The PDK used here is ASAP7 with modified .lib files: the timing, capacitance and power values were changed, while the .lef, .gds and wire RC files are unchanged. All results below are for the modified .lib, and differ from what the original PDK gives.

$ cat src/rtl/axis_fraction_divider_sx.sv
// Pipelined restoring fixed-point divider: q = (dividend << F) / divisor, one result per clock.
// Signed/unsigned operands, remainder, saturation, overflow/div-by-zero flags and AXIS backpressure.
module axis_fraction_divider_sx #(
  parameter int DIVISOR_WIDTH    = 16,
  parameter int DIVIDEND_WIDTH   = 16,
  parameter int FRACTIONAL_WIDTH = 8,
  parameter int SIGNED           = 1,
  parameter int REMAINDER_OUT    = 1,
  parameter int USER_WIDTH       = 0,
  parameter int COMB_FF_INTERVAL = 2,
  localparam int DW  = DIVISOR_WIDTH,
  localparam int VW  = DIVIDEND_WIDTH,
  localparam int F   = FRACTIONAL_WIDTH,
  localparam int N   = VW + F,
  localparam int K   = COMB_FF_INTERVAL,
  localparam int NR  = N / K,
  localparam int NRA = (NR > 0) ? NR : 1,
  localparam int DWA = ((DW + 7) / 8) * 8,
  localparam int VWA = ((VW + 7) / 8) * 8,
  localparam int QA  = ((N + 7) / 8) * 8,
  localparam int TDW = QA + ((REMAINDER_OUT != 0) ? DWA : 0),
  localparam int UW  = (USER_WIDTH > 0) ? USER_WIDTH : 1,
  localparam int TUW = 2 + USER_WIDTH
) (
  input  logic           aclk,
  input  logic           aresetn,
  input  logic           aclken,
  input  logic           s_axis_divisor_tvalid,
  output logic           s_axis_divisor_tready,
  input  logic [DWA-1:0] s_axis_divisor_tdata,
  input  logic           s_axis_dividend_tvalid,
  output logic           s_axis_dividend_tready,
  input  logic [VWA-1:0] s_axis_dividend_tdata,
  input  logic [UW-1:0]  s_axis_dividend_tuser,
  input  logic           s_axis_dividend_tlast,
  output logic           m_axis_dout_tvalid,
  input  logic           m_axis_dout_tready,
  output logic [TDW-1:0] m_axis_dout_tdata,
  output logic [TUW-1:0] m_axis_dout_tuser,
  output logic           m_axis_dout_tlast
);

  typedef struct packed {
    logic          valid;
    logic          last;
    logic [UW-1:0] user;
    logic          sa;
    logic          sb;
    logic          bz;
    logic [DW-1:0] d;
    logic [DW-1:0] r;
    logic [N-1:0]  q;
    logic [N-1:0]  num;
  } stage_t;

  // One restoring step: shift the next numerator bit into the partial remainder.
  function automatic stage_t iterate(input stage_t s);
    stage_t     o;
    logic [DW:0] t;
    logic        qbit;
    o = s;
    t = {s.r, s.num[N-1]};
    if (t >= {1'b0, s.d}) begin
      t    = t - {1'b0, s.d};
      qbit = 1'b1;
    end else begin
      qbit = 1'b0;
    end
    o.r   = t[DW-1:0];
    o.q   = {s.q[N-2:0], qbit};
    o.num = {s.num[N-2:0], 1'b0};
    return o;
  endfunction

  function automatic logic [QA-1:0] ext_q(input logic [N-1:0] v);
    logic [QA-1:0] o;
    o        = {QA{(SIGNED != 0) && v[N-1]}};
    o[N-1:0] = v;
    return o;
  endfunction

  function automatic logic [DWA-1:0] ext_r(input logic [DW-1:0] v);
    logic [DWA-1:0] o;
    o         = {DWA{(SIGNED != 0) && v[DW-1]}};
    o[DW-1:0] = v;
    return o;
  endfunction

  logic           advance_s;
  logic           accept_s;
  logic [VW-1:0]  a_s;
  logic [DW-1:0]  b_s;
  stage_t         in_d_s;
  stage_t         in_r;
  stage_t         chain_s;
  stage_t         fin_s;
  stage_t         pipe_d_s [0:NRA-1];
  stage_t         pipe_r   [0:NRA-1];
  logic           neg_q_s;
  logic [N-1:0]   lim_s;
  logic [N-1:0]   q_s;
  logic [DW-1:0]  r_s;
  logic           ovf_s;
  logic           dz_s;
  logic [TDW-1:0] tdata_d_s;
  logic [TUW-1:0] tuser_d_s;

  assign advance_s              = aclken & ~(m_axis_dout_tvalid & ~m_axis_dout_tready);
  assign s_axis_divisor_tready  = advance_s & s_axis_dividend_tvalid;
  assign s_axis_dividend_tready = advance_s & s_axis_divisor_tvalid;
  assign accept_s               = advance_s & s_axis_divisor_tvalid & s_axis_dividend_tvalid;

  // Operand capture: magnitudes and signs of the joined pair.
  always_comb begin
    a_s           = s_axis_dividend_tdata[VW-1:0];
    b_s           = s_axis_divisor_tdata[DW-1:0];
    in_d_s        = '0;
    in_d_s.valid  = accept_s;
    in_d_s.last   = s_axis_dividend_tlast;
    in_d_s.user   = s_axis_dividend_tuser;
    in_d_s.sa     = (SIGNED != 0) && a_s[VW-1];
    in_d_s.sb     = (SIGNED != 0) && b_s[DW-1];
    in_d_s.bz     = (b_s == {DW{1'b0}});
    in_d_s.d      = in_d_s.sb ? ({DW{1'b0}} - b_s) : b_s;
    in_d_s.num    = {(in_d_s.sa ? ({VW{1'b0}} - a_s) : a_s), {F{1'b0}}};
  end

  // Iteration chain, cut by a register after every K-th step.
  always_comb begin
    for (int j = 0; j < NRA; j++) begin
      pipe_d_s[j] = '0;
    end
    chain_s = in_r;
    for (int i = 0; i < N; i++) begin
      if ((i > 0) && ((i % K) == 0)) begin
        chain_s = pipe_r[i / K - 1];
      end else begin
        chain_s = chain_s;
      end
      chain_s = iterate(chain_s);
      if (((i + 1) % K) == 0) begin
        pipe_d_s[(i + 1) / K - 1] = chain_s;
      end else begin
        pipe_d_s[0] = pipe_d_s[0];
      end
    end
    if ((N % K) == 0) begin
      fin_s = pipe_r[NRA-1];
    end else begin
      fin_s = chain_s;
    end
  end

  // Sign restoration, saturation and flag generation for the output register.
  always_comb begin
    neg_q_s = fin_s.sa ^ fin_s.sb;
    lim_s   = {1'b1, {(N-1){1'b0}}};
    ovf_s   = 1'b0;
    dz_s    = 1'b0;
    if (fin_s.bz) begin
      dz_s = 1'b1;
      r_s  = {DW{1'b0}};
      if (SIGNED != 0) begin
        q_s = fin_s.sa ? lim_s : ~lim_s;
      end else begin
        q_s = {N{1'b1}};
      end
    end else if ((SIGNED != 0) && (neg_q_s ? (fin_s.q > lim_s) : (fin_s.q >= lim_s))) begin
      ovf_s = 1'b1;
      q_s   = neg_q_s ? lim_s : ~lim_s;
      r_s   = {DW{1'b0}};
    end else begin
      q_s = neg_q_s ? ({N{1'b0}} - fin_s.q) : fin_s.q;
      r_s = fin_s.sa ? ({DW{1'b0}} - fin_s.r) : fin_s.r;
    end
    // Remainder sits above the quotient, so narrowing drops it when it is not wanted.
    tdata_d_s = TDW'({ext_r(r_s), ext_q(q_s)});
    tuser_d_s = TUW'({fin_s.user, ovf_s, dz_s});
  end

  // Pipeline registers: everything advances together or holds together.
  always_ff @(posedge aclk or negedge aresetn) begin
    if (!aresetn) begin
      in_r <= '0;
      for (int j = 0; j < NRA; j++) begin
        pipe_r[j] <= '0;
      end
      m_axis_dout_tvalid <= 1'b0;
      m_axis_dout_tdata  <= '0;
      m_axis_dout_tuser  <= '0;
      m_axis_dout_tlast  <= 1'b0;
    end else if (advance_s) begin
      in_r <= in_d_s;
      for (int j = 0; j < NRA; j++) begin
        pipe_r[j] <= pipe_d_s[j];
      end
      m_axis_dout_tvalid <= fin_s.valid;
      m_axis_dout_tdata  <= tdata_d_s;
      m_axis_dout_tuser  <= tuser_d_s;
      m_axis_dout_tlast  <= fin_s.last;
    end
  end

endmodule

$ cat config.mk
export PLATFORM = asap7
export DESIGN_NAME = axis_fraction_divider_sx
export DESIGN_NICKNAME = d
export VERILOG_FILES = /design/src/rtl/axis_fraction_divider_sx.sv
export SDC_FILE = /design/constraint.sdc
export NUM_CORES = 2
export LEC_CHECK = 0
export BUFFER_PORTS_ARGS = -buffer_cell BUFx2_ASAP7_75t_R
export CORE_UTILIZATION = 50
export CORNER = TC
export CTS_BUF_LIST = BUFx8_ASAP7_75t_R
export CTS_CLUSTER_SIZE = 40
export DETAILED_ROUTE_END_ITERATION = 16
export GPL_ROUTABILITY_DRIVEN = 0
export PLACE_DENSITY = 0.71
export SYNTH_ARGS = -nofsm -noshare
export SYNTH_HDL_FRONTEND = slang
export SYNTH_SLANG_ARGS = --single-unit
export TC_NLDM_LIB_FILES = /design/modified/asap7sc7p5t_AO_RVT_TT_nldm_211120.lib /design/modified/asap7sc7p5t_INVBUF_RVT_TT_nldm_220122.lib /design/modified/asap7sc7p5t_OA_RVT_TT_nldm_211120.lib /design/modified/asap7sc7p5t_SIMPLE_RVT_TT_nldm_211120.lib /design/modified/asap7sc7p5t_SEQ_RVT_TT_nldm_220123.lib
$ cat constraint.sdc
# times in ps, capacitances in fF
create_clock -name aclk -period 2150 [get_ports aclk]
set_input_delay 107.5 -clock aclk [delete_from_list [all_inputs] [get_ports aclk]]
set_output_delay 107.5 -clock aclk [all_outputs]
set_load 1 [all_outputs]
$ cat asap7_excerpts/config.mk
# Excerpt of asap7/config.mk
# A value set with ?= is a default, which the design's own settings replace.
export DONT_USE_CELLS          = *x1p*_ASAP7* *xp*_ASAP7*
export DONT_USE_CELLS          += SDF* ICG*
export IO_PLACER_H             ?= M4
export IO_PLACER_V             ?= M5
export MIN_ROUTING_LAYER       ?= M2
export MIN_CLK_ROUTING_LAYER   ?= M4
export MAX_ROUTING_LAYER       ?= M7
$ cat asap7_excerpts/tech.lef
# Excerpt of asap7/lef/asap7_tech_1x_201209.lef
LAYER M1
  TYPE ROUTING ;
  DIRECTION VERTICAL ;
  PITCH 0.036 ;
  WIDTH 0.018 ;
END M1
LAYER M2
  TYPE ROUTING ;
  DIRECTION HORIZONTAL ;
  WIDTH 0.018 ;
  PITCH 0.045 0.036 ;
END M2
LAYER M3
  TYPE ROUTING ;
  DIRECTION VERTICAL ;
  PITCH 0.036 ;
  WIDTH 0.018 ;
END M3
LAYER M4
  TYPE ROUTING ;
  DIRECTION HORIZONTAL ;
  PITCH 0.048 ;
  WIDTH 0.024 ;
END M4
LAYER M5
  TYPE ROUTING ;
  DIRECTION VERTICAL ;
  PITCH 0.048 ;
  WIDTH 0.024 ;
END M5
LAYER M6
  TYPE ROUTING ;
  DIRECTION HORIZONTAL ;
  PITCH 0.064 ;
  WIDTH 0.032 ;
END M6
LAYER M7
  TYPE ROUTING ;
  DIRECTION VERTICAL ;
  PITCH 0.064 ;
  WIDTH 0.032 ;
  TYPE ROUTING ;
  DIRECTION VERTICAL ;
END M7
# Excerpt of asap7/lef/asap7sc7p5t_28_R_1x_220121a.lef
SITE asap7sc7p5t
  CLASS CORE ;
  SIZE 0.054 BY 0.270 ;
END asap7sc7p5t
$ cat asap7_excerpts/setRC.tcl
# Excerpt of asap7/setRC.tcl
# kohm/um and fF/um, for estimates until the routed wires are extracted.
set_layer_rc -layer M2 -resistance 4.62311E-02 -capacitance 1.84542E-01
set_layer_rc -layer M3 -resistance 3.63251E-02 -capacitance 1.53955E-01
set_layer_rc -layer M4 -resistance 2.03083E-02 -capacitance 1.89434E-01
set_layer_rc -layer M5 -resistance 1.93005E-02 -capacitance 1.71593E-01
set_layer_rc -layer M6 -resistance 1.18619E-02 -capacitance 1.76146E-01
set_layer_rc -layer M7 -resistance 1.25311E-02 -capacitance 1.47030E-01
set_wire_rc -signal -resistance 3.23151E-02 -capacitance 1.73323E-01
set_wire_rc -clock -resistance 5.13971E-02 -capacitance 1.44549E-01
$ cat asap7_excerpts/modified/cells.lib
/* modified .lib (not the original values) */
/* An excerpt, not the whole library; the values are the modified ones that the flow read. Cells:
   for some kinds of gate, the type with the most total area after synthesis. Some cells of the
   worst setup path after layout are included. Delay tables are given for some arcs of that path,
   cut to the rows and columns near its slews and loads. Where several tables fit an arc's edges,
   the slowest sets its delay; tables that set no delay on this path are left out. The other tables
   are samples, cut to their first index points. Units and nominal conditions, the same in each
   file, are given once. Everything else is left out. */
/* /design/modified/asap7sc7p5t_AO_RVT_TT_nldm_211120.lib (modified) */
library (asap7sc7p5t_AO_RVT_TT_nldm_211120) {
  delay_model : table_lookup;
  capacitive_load_unit (1,ff);
  leakage_power_unit : "1pW";
  time_unit : "1ps";
  voltage_unit : "1V";
  input_threshold_pct_fall : 50;
  input_threshold_pct_rise : 50;
  nom_voltage : 0.7;
  output_threshold_pct_fall : 50;
  output_threshold_pct_rise : 50;
  slew_lower_threshold_pct_fall : 10;
  slew_lower_threshold_pct_rise : 10;
  slew_upper_threshold_pct_fall : 90;
  slew_upper_threshold_pct_rise : 90;
  lu_table_template (delay_template_7x7_x1) {
    variable_1 : input_net_transition;
    variable_2 : total_output_net_capacitance;
  }
  cell (AO21x1_ASAP7_75t_R) {
    area : 0.08748;
    pin (Y) {
      direction : output;
      function : "(A1 * A2) + (B)";
      timing () {
        related_pin : "A1";
        timing_sense : positive_unate;
        timing_type : combinational;
        cell_fall (delay_template_7x7_x1) {
          index_1 ("40, 80, 160");
          index_2 ("0.72, 1.44");
          values ( \
            "52.9577, 58.5033", \
            "66.243, 72.0234", \
            "84.8729, 91.0254" \
          );
        }
      }
    }
    pin (A1) {
      direction : input;
      capacitance : 0.383657;
    }
    pin (A2) {
      direction : input;
      capacitance : 0.393314;
    }
    pin (B) {
      direction : input;
      capacitance : 0.393809;
    }
  }
  cell (AOI21x1_ASAP7_75t_R) {
    area : 0.11664;
    leakage_power () {
      value : 106.646;
    }
    pin (Y) {
      direction : output;
      function : "(!A1 * !B) + (!A2 * !B)";
    }
    pin (A1) {
      direction : input;
      capacitance : 0.767639;
    }
    pin (A2) {
      direction : input;
      capacitance : 0.664669;
    }
    pin (B) {
      direction : input;
      capacitance : 0.782715;
    }
  }
}
/* /design/modified/asap7sc7p5t_INVBUF_RVT_TT_nldm_220122.lib (modified) */
library (asap7sc7p5t_INVBUF_RVT_TT_nldm_211120) {
  lu_table_template (delay_template_7x7_x1) {
    variable_1 : input_net_transition;
    variable_2 : total_output_net_capacitance;
  }
  power_lut_template (power_template_7x7_x1) {
    variable_1 : input_transition_time;
    variable_2 : total_output_net_capacitance;
  }
  cell (BUFx2_ASAP7_75t_R) {
    area : 0.0729;
    leakage_power () {
      value : 68.213;
    }
    pin (Y) {
      direction : output;
      function : "A";
      timing () {
        related_pin : "A";
        timing_sense : positive_unate;
        timing_type : combinational;
        cell_rise (delay_template_7x7_x1) {
          index_1 ("5, 10");
          index_2 ("1.44, 2.88");
          values ( \
            "22.1094, 26.4382", \
            "24.4303, 28.6681" \
          );
        }
      }
      internal_power () {
        related_pin : "A";
        rise_power (power_template_7x7_x1) {
          index_1 ("5, 10, 20");
          index_2 ("1.44, 2.88");
          values ( \
            "0.231145, 0.242198", \
            "0.226297, 0.236433", \
            "0.216206, 0.222677" \
          );
        }
      }
    }
    pin (A) {
      direction : input;
      capacitance : 0.416738;
    }
  }
  cell (INVx1_ASAP7_75t_R) {
    area : 0.04374;
    leakage_power () {
      value : 41.9502;
    }
    pin (Y) {
      direction : output;
      function : "!A";
      timing () {
        related_pin : "A";
        timing_sense : negative_unate;
        timing_type : combinational;
        cell_fall (delay_template_7x7_x1) {
          index_1 ("160, 320");
          index_2 ("2.88, 5.76");
          values ( \
            "62.999, 90.4942", \
            "83.1908, 121.166" \
          );
        }
      }
    }
    pin (A) {
      direction : input;
      capacitance : 0.489743;
    }
  }
}
/* /design/modified/asap7sc7p5t_OA_RVT_TT_nldm_211120.lib (modified) */
library (asap7sc7p5t_OA_RVT_TT_nldm_211120) {
  lu_table_template (delay_template_7x7_x1) {
    variable_1 : input_net_transition;
    variable_2 : total_output_net_capacitance;
  }
  cell (OA211x2_ASAP7_75t_R) {
    area : 0.11664;
    pin (Y) {
      direction : output;
      function : "(A1 * B * C) + (A2 * B * C)";
      timing () {
        related_pin : "C";
        timing_sense : positive_unate;
        timing_type : combinational;
        when : "(A1 * A2 * B)";
        cell_fall (delay_template_7x7_x1) {
          index_1 ("10, 20, 40, 80");
          index_2 ("1.44, 2.88");
          values ( \
            "57.9719, 64.0896", \
            "63.156, 69.2672", \
            "74.661, 80.7631", \
            "96.137, 102.338" \
          );
        }
      }
    }
    pin (A1) {
      direction : input;
      capacitance : 0.351426;
    }
    pin (A2) {
      direction : input;
      capacitance : 0.372174;
    }
    pin (B) {
      direction : input;
      capacitance : 0.283545;
    }
    pin (C) {
      direction : input;
      capacitance : 0.291207;
    }
  }
  cell (OA21x2_ASAP7_75t_R) {
    area : 0.10206;
    leakage_power () {
      value : 112.028;
    }
    pin (Y) {
      direction : output;
      function : "(A1 * B) + (A2 * B)";
    }
    pin (A1) {
      direction : input;
      capacitance : 0.399372;
    }
    pin (A2) {
      direction : input;
      capacitance : 0.421122;
    }
    pin (B) {
      direction : input;
      capacitance : 0.412311;
    }
  }
}
/* /design/modified/asap7sc7p5t_SIMPLE_RVT_TT_nldm_211120.lib (modified) */
library (asap7sc7p5t_SIMPLE_RVT_TT_nldm_211120) {
  lu_table_template (delay_template_7x7_x1) {
    variable_1 : input_net_transition;
    variable_2 : total_output_net_capacitance;
  }
  power_lut_template (power_template_7x7_x1) {
    variable_1 : input_transition_time;
    variable_2 : total_output_net_capacitance;
  }
  cell (AND2x2_ASAP7_75t_R) {
    area : 0.08748;
    leakage_power () {
      value : 109.344;
    }
    pin (Y) {
      direction : output;
      function : "(A * B)";
      timing () {
        related_pin : "A";
        timing_sense : positive_unate;
        timing_type : combinational;
        cell_rise (delay_template_7x7_x1) {
          index_1 ("5, 10, 20");
          index_2 ("1.44, 2.88, 5.76");
          values ( \
            "21.1913, 25.099, 31.8882", \
            "22.5123, 26.4082, 33.2235", \
            "25.0299, 28.9191, 35.717" \
          );
        }
      }
    }
    pin (A) {
      direction : input;
      capacitance : 0.478493;
    }
    pin (B) {
      direction : input;
      capacitance : 0.521059;
    }
  }
  cell (MAJx2_ASAP7_75t_R) {
    area : 0.13122;
    leakage_power () {
      value : 165.178;
    }
    pin (Y) {
      direction : output;
      function : "(A * B) + (A * C) + (B * C)";
      timing () {
        related_pin : "A";
        timing_sense : positive_unate;
        timing_type : combinational;
        cell_rise (delay_template_7x7_x1) {
          index_1 ("5, 10");
          index_2 ("1.44, 2.88");
          values ( \
            "27.2581, 32.095", \
            "29.1136, 33.9409" \
          );
        }
      }
    }
    pin (A) {
      direction : input;
      capacitance : 0.519928;
    }
    pin (B) {
      direction : input;
      capacitance : 0.981108;
    }
    pin (C) {
      direction : input;
      capacitance : 0.834339;
    }
  }
  cell (NAND2x1_ASAP7_75t_R) {
    area : 0.08748;
    leakage_power () {
      value : 59.3031;
    }
    pin (Y) {
      direction : output;
      function : "(!A) + (!B)";
      timing () {
        related_pin : "A";
        timing_sense : negative_unate;
        timing_type : combinational;
        cell_rise (delay_template_7x7_x1) {
          index_1 ("80, 160");
          index_2 ("5.76, 11.52, 23.04");
          values ( \
            "92.7716, 129.787, 201.453", \
            "127.976, 176.209, 249.967" \
          );
        }
      }
    }
    pin (A) {
      direction : input;
      capacitance : 1.02979;
    }
    pin (B) {
      direction : input;
      capacitance : 1.02994;
    }
  }
  cell (NOR2x1_ASAP7_75t_R) {
    area : 0.08748;
    leakage_power () {
      value : 61.5471;
    }
    pin (Y) {
      direction : output;
      function : "(!A * !B)";
    }
    pin (A) {
      direction : input;
      capacitance : 0.921251;
    }
    pin (B) {
      direction : input;
      capacitance : 0.935806;
    }
  }
  cell (NOR3x1_ASAP7_75t_R) {
    area : 0.16038;
    pin (Y) {
      direction : output;
      function : "(!A * !B * !C)";
      timing () {
        related_pin : "A";
        timing_sense : negative_unate;
        timing_type : combinational;
        cell_rise (delay_template_7x7_x1) {
          index_1 ("20, 40");
          index_2 ("0.72, 1.44");
          values ( \
            "21.0382, 26.7941", \
            "26.2872, 33.438" \
          );
        }
      }
    }
    pin (A) {
      direction : input;
      capacitance : 1.21057;
    }
    pin (B) {
      direction : input;
      capacitance : 1.17595;
    }
    pin (C) {
      direction : input;
      capacitance : 1.13638;
    }
  }
  cell (OR3x1_ASAP7_75t_R) {
    area : 0.08748;
    leakage_power () {
      value : 85.9443;
    }
    pin (Y) {
      direction : output;
      function : "(A) + (B) + (C)";
      timing () {
        related_pin : "C";
        timing_sense : positive_unate;
        timing_type : combinational;
        cell_rise (delay_template_7x7_x1) {
          index_1 ("20, 40");
          index_2 ("2.88, 5.76, 11.52");
          values ( \
            "54.2861, 76.4732, 120.433", \
            "63.1179, 85.3529, 129.356" \
          );
        }
      }
    }
    pin (A) {
      direction : input;
      capacitance : 0.556018;
    }
    pin (B) {
      direction : input;
      capacitance : 0.519878;
    }
    pin (C) {
      direction : input;
      capacitance : 0.520147;
    }
  }
  cell (TIEHIx1_ASAP7_75t_R) {
    area : 0.04374;
    leakage_power () {
      value : 0.885601;
    }
    pin (H) {
      direction : output;
      function : "1";
    }
  }
  cell (XNOR2x2_ASAP7_75t_R) {
    area : 0.16038;
    leakage_power () {
      value : 175.037;
    }
    pin (Y) {
      direction : output;
      function : "(A * B) + (!A * !B)";
      timing () {
        related_pin : "B";
        timing_sense : negative_unate;
        timing_type : combinational;
        when : "!A";
        cell_fall (delay_template_7x7_x1) {
          index_1 ("40, 80, 160, 320");
          index_2 ("1.44, 2.88");
          values ( \
            "69.9886, 76.031", \
            "79.3332, 85.332", \
            "92.4638, 98.485", \
            "110.401, 116.368" \
          );
        }
      }
      internal_power () {
        related_pin : "B";
        when : "!A";
        rise_power (power_template_7x7_x1) {
          index_1 ("5, 10");
          index_2 ("1.44, 2.88, 5.76");
          values ( \
            "0.597423, 0.606985, 0.616382", \
            "0.592593, 0.601759, 0.610811" \
          );
        }
      }
    }
    pin (A) {
      direction : input;
      capacitance : 0.962928;
    }
    pin (B) {
      direction : input;
      capacitance : 0.930945;
    }
  }
}
/* /design/modified/asap7sc7p5t_SEQ_RVT_TT_nldm_220123.lib (modified) */
library (asap7sc7p5t_SEQ_RVT_TT_nldm_220123) {
  lu_table_template (delay_template_7x7) {
    variable_1 : input_net_transition;
    variable_2 : total_output_net_capacitance;
  }
  power_lut_template (passive_power_template_7x1) {
    variable_1 : input_transition_time;
  }
  cell (DFFASRHQNx1_ASAP7_75t_R) {
    area : 0.37908;
    leakage_power () {
      value : 268.356;
    }
    pin (QN) {
      direction : output;
      function : "IQN";
      timing () {
        related_pin : "CLK";
        timing_sense : non_unate;
        timing_type : rising_edge;
        cell_rise (delay_template_7x7) {
          index_1 ("10, 20, 40");
          index_2 ("2.88, 5.76, 11.52");
          values ( \
            "127.455, 154.401, 200.773", \
            "133.879, 160.816, 207.227", \
            "144.526, 171.47, 217.835" \
          );
        }
      }
    }
    pin (CLK) {
      direction : input;
      capacitance : 0.430496;
      internal_power () {
        when : "(!D * !RESETN * !SETN * !QN)";
        rise_power (passive_power_template_7x1) {
          index_1 ("5, 10");
          values ( \
            "0.368479, 0.364469" \
          );
        }
      }
    }
    pin (D) {
      direction : input;
      capacitance : 0.522361;
    }
    pin (RESETN) {
      direction : input;
      capacitance : 0.688005;
    }
    pin (SETN) {
      direction : input;
      capacitance : 1.00389;
    }
    ff (IQN,IQNN) {
      clear : "!SETN";
      clocked_on : "CLK";
      next_state : "!D";
      preset : "!RESETN";
    }
  }
}
The following results are with the modified .lib, not the original.
* The excerpt's cells in the synthesized netlist
** Cells by type
- DFFASRHQNx1 :: number 707, area 268.010 µm²
- XNOR2x2 :: number 615, area 98.634 µm²
- BUFx2 :: number 822, area 59.924 µm²
- OA21x2 :: number 512, area 52.255 µm²
- AND2x2 :: number 594, area 51.963 µm²
- NAND2x1 :: number 580, area 50.738 µm²
- AOI21x1 :: number 364, area 42.457 µm²
- AO21x1 :: number 308, area 26.944 µm²
- OA211x2 :: number 175, area 20.412 µm²
- INVx1 :: number 447, area 19.552 µm²
- MAJx2 :: number 125, area 16.402 µm²
- OR3x1 :: number 178, area 15.571 µm²
- NOR2x1 :: number 120, area 10.498 µm²
- NOR3x1 :: number 18, area 2.887 µm²
- TIEHIx1 :: number 1, area 0.044 µm²
- other types (37) :: number 1266, area 163.675 µm²
- total :: number 6832, area 899.965 µm²

* Cell delays on the worst setup path of the routed design
Loads are pin plus wire capacitance. Wire resistance can move a delay away from a plain table lookup.
** Launch
- Path kind :: reg-to-reg
- Launch clock arrival :: 131.0 ps
** Arcs
- DFFASRHQNx1 :: timing arc CLK -> QN, edges rise -> rise, wire delay to the input 0.0 ps, input transition 17.1 ps, output load 8.44 fF, cell delay 179.8 ps, output arrival 310.8 ps
- INVx1 :: timing arc A -> Y, edges rise -> fall, wire delay to the input 1.5 ps, input transition 169.8 ps, output load 4.10 fF, cell delay 75.9 ps, output arrival 388.3 ps
- AO22x1 :: timing arc A2 -> Y, edges fall -> fall, wire delay to the input 0.4 ps, input transition 94.3 ps, output load 0.77 fF, cell delay 74.6 ps, output arrival 463.3 ps
- AO31x2 :: timing arc A3 -> Y, edges fall -> fall, wire delay to the input 0.1 ps, input transition 24.0 ps, output load 2.92 fF, cell delay 50.1 ps, output arrival 513.4 ps
- OR4x1 :: timing arc B -> Y, edges fall -> fall, wire delay to the input 0.3 ps, input transition 26.6 ps, output load 2.47 fF, cell delay 92.1 ps, output arrival 605.9 ps
- AO21x1 :: timing arc A1 -> Y, edges fall -> fall, wire delay to the input 0.4 ps, input transition 51.7 ps, output load 1.28 fF, cell delay 61.2 ps, output arrival 667.4 ps
- AO221x1 :: timing arc B2 -> Y, edges fall -> fall, wire delay to the input 0.1 ps, input transition 28.7 ps, output load 9.71 fF, cell delay 117.8 ps, output arrival 785.4 ps
- NAND2x1 :: timing arc A -> Y, edges fall -> rise, wire delay to the input 2.2 ps, input transition 135.0 ps, output load 6.20 fF, cell delay 120.0 ps, output arrival 907.6 ps
- AO21x1 :: timing arc A2 -> Y, edges rise -> rise, wire delay to the input 0.3 ps, input transition 140.0 ps, output load 4.49 fF, cell delay 92.4 ps, output arrival 1000.4 ps
- XNOR2x2 :: timing arc B -> Y, edges rise -> fall, wire delay to the input 0.6 ps, input transition 81.3 ps, output load 0.43 fF, cell delay 75.4 ps, output arrival 1076.3 ps
- AO21x1 :: timing arc B -> Y, edges fall -> fall, wire delay to the input 0.0 ps, input transition 19.3 ps, output load 1.38 fF, cell delay 48.1 ps, output arrival 1124.5 ps
- OR3x1 :: timing arc C -> Y, edges fall -> fall, wire delay to the input 0.2 ps, input transition 25.3 ps, output load 1.37 fF, cell delay 68.3 ps, output arrival 1192.9 ps
- NOR3x1 :: timing arc A -> Y, edges fall -> rise, wire delay to the input 0.1 ps, input transition 33.0 ps, output load 0.57 fF, cell delay 23.1 ps, output arrival 1216.1 ps
- OR3x1 :: timing arc C -> Y, edges rise -> rise, wire delay to the input 0.0 ps, input transition 30.6 ps, output load 7.48 fF, cell delay 92.9 ps, output arrival 1309.0 ps
- NOR2x1 :: timing arc A -> Y, edges rise -> fall, wire delay to the input 3.2 ps, input transition 139.4 ps, output load 9.04 fF, cell delay 126.9 ps, output arrival 1439.1 ps
- OR4x1 :: timing arc C -> Y, edges fall -> fall, wire delay to the input 4.0 ps, input transition 158.8 ps, output load 0.41 fF, cell delay 107.7 ps, output arrival 1550.8 ps
- OA211x2 :: timing arc C -> Y, edges fall -> fall, wire delay to the input 0.0 ps, input transition 27.4 ps, output load 0.58 fF, cell delay 63.8 ps, output arrival 1614.6 ps
** At the end point
- Arrival :: 1614.6 ps
- Data required time :: 2266.3 ps
- Slack :: 651.7 ps

The following results are with the modified .lib, not the original.
==> metrics <==
share of the synthesized area in the top cell type=29.8%; post-synth cell types=52; CTS sink count=707; DRT Pass-1 Iters=6; Core ar.=1790 µm²; Max Used Layer=M5; synth-to-layout area growth=1.43%; Final Hold Fails=0; CTS tree=built; # rows=156; Final Slew Violations=0; M2 WL=6.61 mm; unrepaired setup endpoints after global routing=false; final period utilization=69.7%; fraction of layout instances using a drive strength above 1=37.7%; Routed M4 length=1.24 mm; Post-Synthesis Cells=6832; Layout Skew=9.86 ps; Least-Margin Pin Slew=247 ps; detailed placement HPWL=12.3 mm; starting density of the core=50.4%; relative slew slack=22.8%; cells along the critical path=INVx1 -> AO22x1 -> AO31x2 -> OR4x1 -> AO21x1 -> AO221x1 -> NAND2x1 -> AO21x1 -> XNOR2x2 -> AO21x1 -> OR3x1 -> NOR3x1 -> OR3x1 -> NOR2x1 -> OR4x1 -> OA211x2; clk slew on worst S/H paths=17 ps; final wirelength=16.4 mm; postcts setup bufs=0; Cell Area, Synth=900 µm²; Setup CP Type=flop to flop; synthesis warning total=1; Async S/R FF share, synth=100%; CTS H-tree lvls=3; Final Net Count=6977; I/O Pins=86; maximum buffer depth of the clock tree=3; Die H=44.4 µm; crit path max fanout=15; largest net degree at the start of global routing=96; Worst Setup Start Kind=flop; Final min period=1498 ps; gr ovfl total=0; CP max stage cell=DFFASRHQNx1; via count=59000; Worst setup EP type=flop; slowest stage delay, CP=180 ps; share of the yosys chip area belonging to registers=29.8%; starting DRC count in detailed routing=1441; Skew-Pair Late Insertion Delay=132 ps; max-cap violations=0; Inserted Diodes=0; Die X=44.4 µm; predominant post-synthesis flop cell=DFFASRHQNx1; # DRC=0; CP arrival=1615 ps; full die area=1970 µm²; reg-to-reg slack, setup=652 ps; Yosys reg bits=707; vias per inst=8.00; post-route ant nets=0; global-route wire length before repair=26.5 mm; drt wl/cell=2.22 µm; Hold Crit Class=input port to flop; Avg Cell Area, Syn=0.132 µm²; leading area contributor after synthesis=DFFASRHQNx1; Layout fillers=9060; M3 WL=8.25 mm; Fmax achieved=0.667 GHz; vias in the first global route=53200; setup_tns=0 ps; Num CTS Buffers=103; Final Setup Violations=0; Req. time, crit path=2266 ps; IO Port Bufs=84; outcome=finished, final reports clean; CTS Root Buffer Type=BUFx8; overall routing resource usage=9.81%; Top cell by count, worst path=AO21x1; most area-consuming cells after synthesis=DFFASRHQNx1, XNOR2x2, BUFx2
-- what timing repair did --
item                                   4_1_cts  5_1_grt
hold buffers                                 6        0
setup endpoints to repair                    0        0
endpoints found under the hold margin       78        0
-- worst max-delay path: cells and delay by family (launching register included) --
kind / cells / cell delay (ps)
AOI/OAI and AO/OA: 7 / 508
xor gates and xnor gates: 1 / 75
buffers and inverters: 1 / 76
DFF: 1 / 180
and+or+nand+nor: 7 / 631
-- cells in the mapped netlist, types with 71 or more instances --
| cell type | count |
|---|---|
| AO32x1 | 71 |
| XNOR2x2 | 615 |
| OR3x1 | 178 |
| XOR2x2 | 92 |
| DFFASRHQNx1 | 707 |
| AOI211x1 | 77 |
| NAND2x1 | 580 |
| AND3x1 | 184 |
| INVx1 | 447 |
| OA21x2 | 512 |
| OA211x2 | 175 |
| NOR2x1 | 120 |
| OR2x2 | 119 |
| OAI21x1 | 139 |
| MAJx2 | 125 |
| AND4x1 | 103 |
| AO21x1 | 308 |
| BUFx2 | 822 |
| AOI21x1 | 364 |
| AND2x2 | 594 |
-- final timing paths --
path / cells after the start / startpoint / end
setup / recovery: 16 / pipe_d_s[838] / pipe_r[834]
hold / removal: 3 / s_axis_dividend_tvalid / in_r[85]
setup reg to reg: 16 / pipe_d_s[838] / pipe_r[834]
hold reg to reg: 1 / in_r[81] / in_r[81]
max in group asynchronous: 6 / aresetn / pipe_r[484]
min in group asynchronous: 4 / aresetn / chain_s[77]
-- flip-flops by register name, indices dropped and copies added (netlist names) --
name	flops
pipe_d_s	362
in_r	37
m_axis_dout_tvalid	1
fin_s	45
chain_s	43
m_axis_dout_tuser	2
m_axis_dout_tlast	1
pipe_r	176
m_axis_dout_tdata	40
-- metrics by stage --
step                      setup WS, ps  hold WS [ps]  area [µm²]  cells  utilization [%]
after floorplan                    801          67.1         931   7538                -
after CTS                          669         0.445         913   7378             51.1
after global placement             688           105         889   7194             49.8
after detailed placement           683           101         889   7194             49.8
after global routing               597         0.384         913   7378             51.1
final                              652          16.9         913   7378             51.1
-- layer usage --
layer | GRT usage (%) | vias up
M2 | 24.9 | 33900
M4 | 1.52 | 252
M6 | 0 | 0
M1 | - | 22300
M3 | 20.1 | 2579
M5 | 1.28 | 0
M7 | 0 | -
-- final cells by class --
type / count / area [µm²] / share of cell area [%]
clock buffers: 103 / 18.0 / 1.97
clock inverters: 75 / 5.64 / 0.618
inverters: 452 / 19.9 / 2.18
multi-input cells: 4805 / 547 / 59.9
flip-flops and latches: 707 / 268 / 29.4
well taps: 391 / 11.4 / 1.25
tie cells: 707 / 30.9 / 3.39
repair buffers: 138 / 11.8 / 1.30
-- layout by cell type (no fill, tap or decap), types with 71 or more instances in the layout --
master         n
XOR2x2        92
AOI211x1      77
AND2x2       594
AO32x1        71
OR2x2        119
MAJx2        125
XNOR2x2      615
OA211x2      175
DFFASRHQNx1  707
INVx1        481
OA21x2       512
AO21x1       308
NOR2x1       120
BUFx2         88
BUFx8        105
TIEHIx1      707
AND4x1       103
AND3x1       184
OAI21x1      139
OR3x1        178
AOI21x1      364
NAND2x1      580
-- kinds of logic after synthesis --
group	count (synthesis)	synth area share, %
AOI/OAI and AO/OA	1930	25.4
xor gates and xnor gates	715	12.8
adders and majority gates	148	2.34
buffers and inverters	1319	9.42
DFF	707	29.8
other	1	0.00486
and+or+nand+nor	2012	20.3
Power is not shown: default switching activity piles up to over one toggle a cycle in this logic, so the estimate is an artifact.
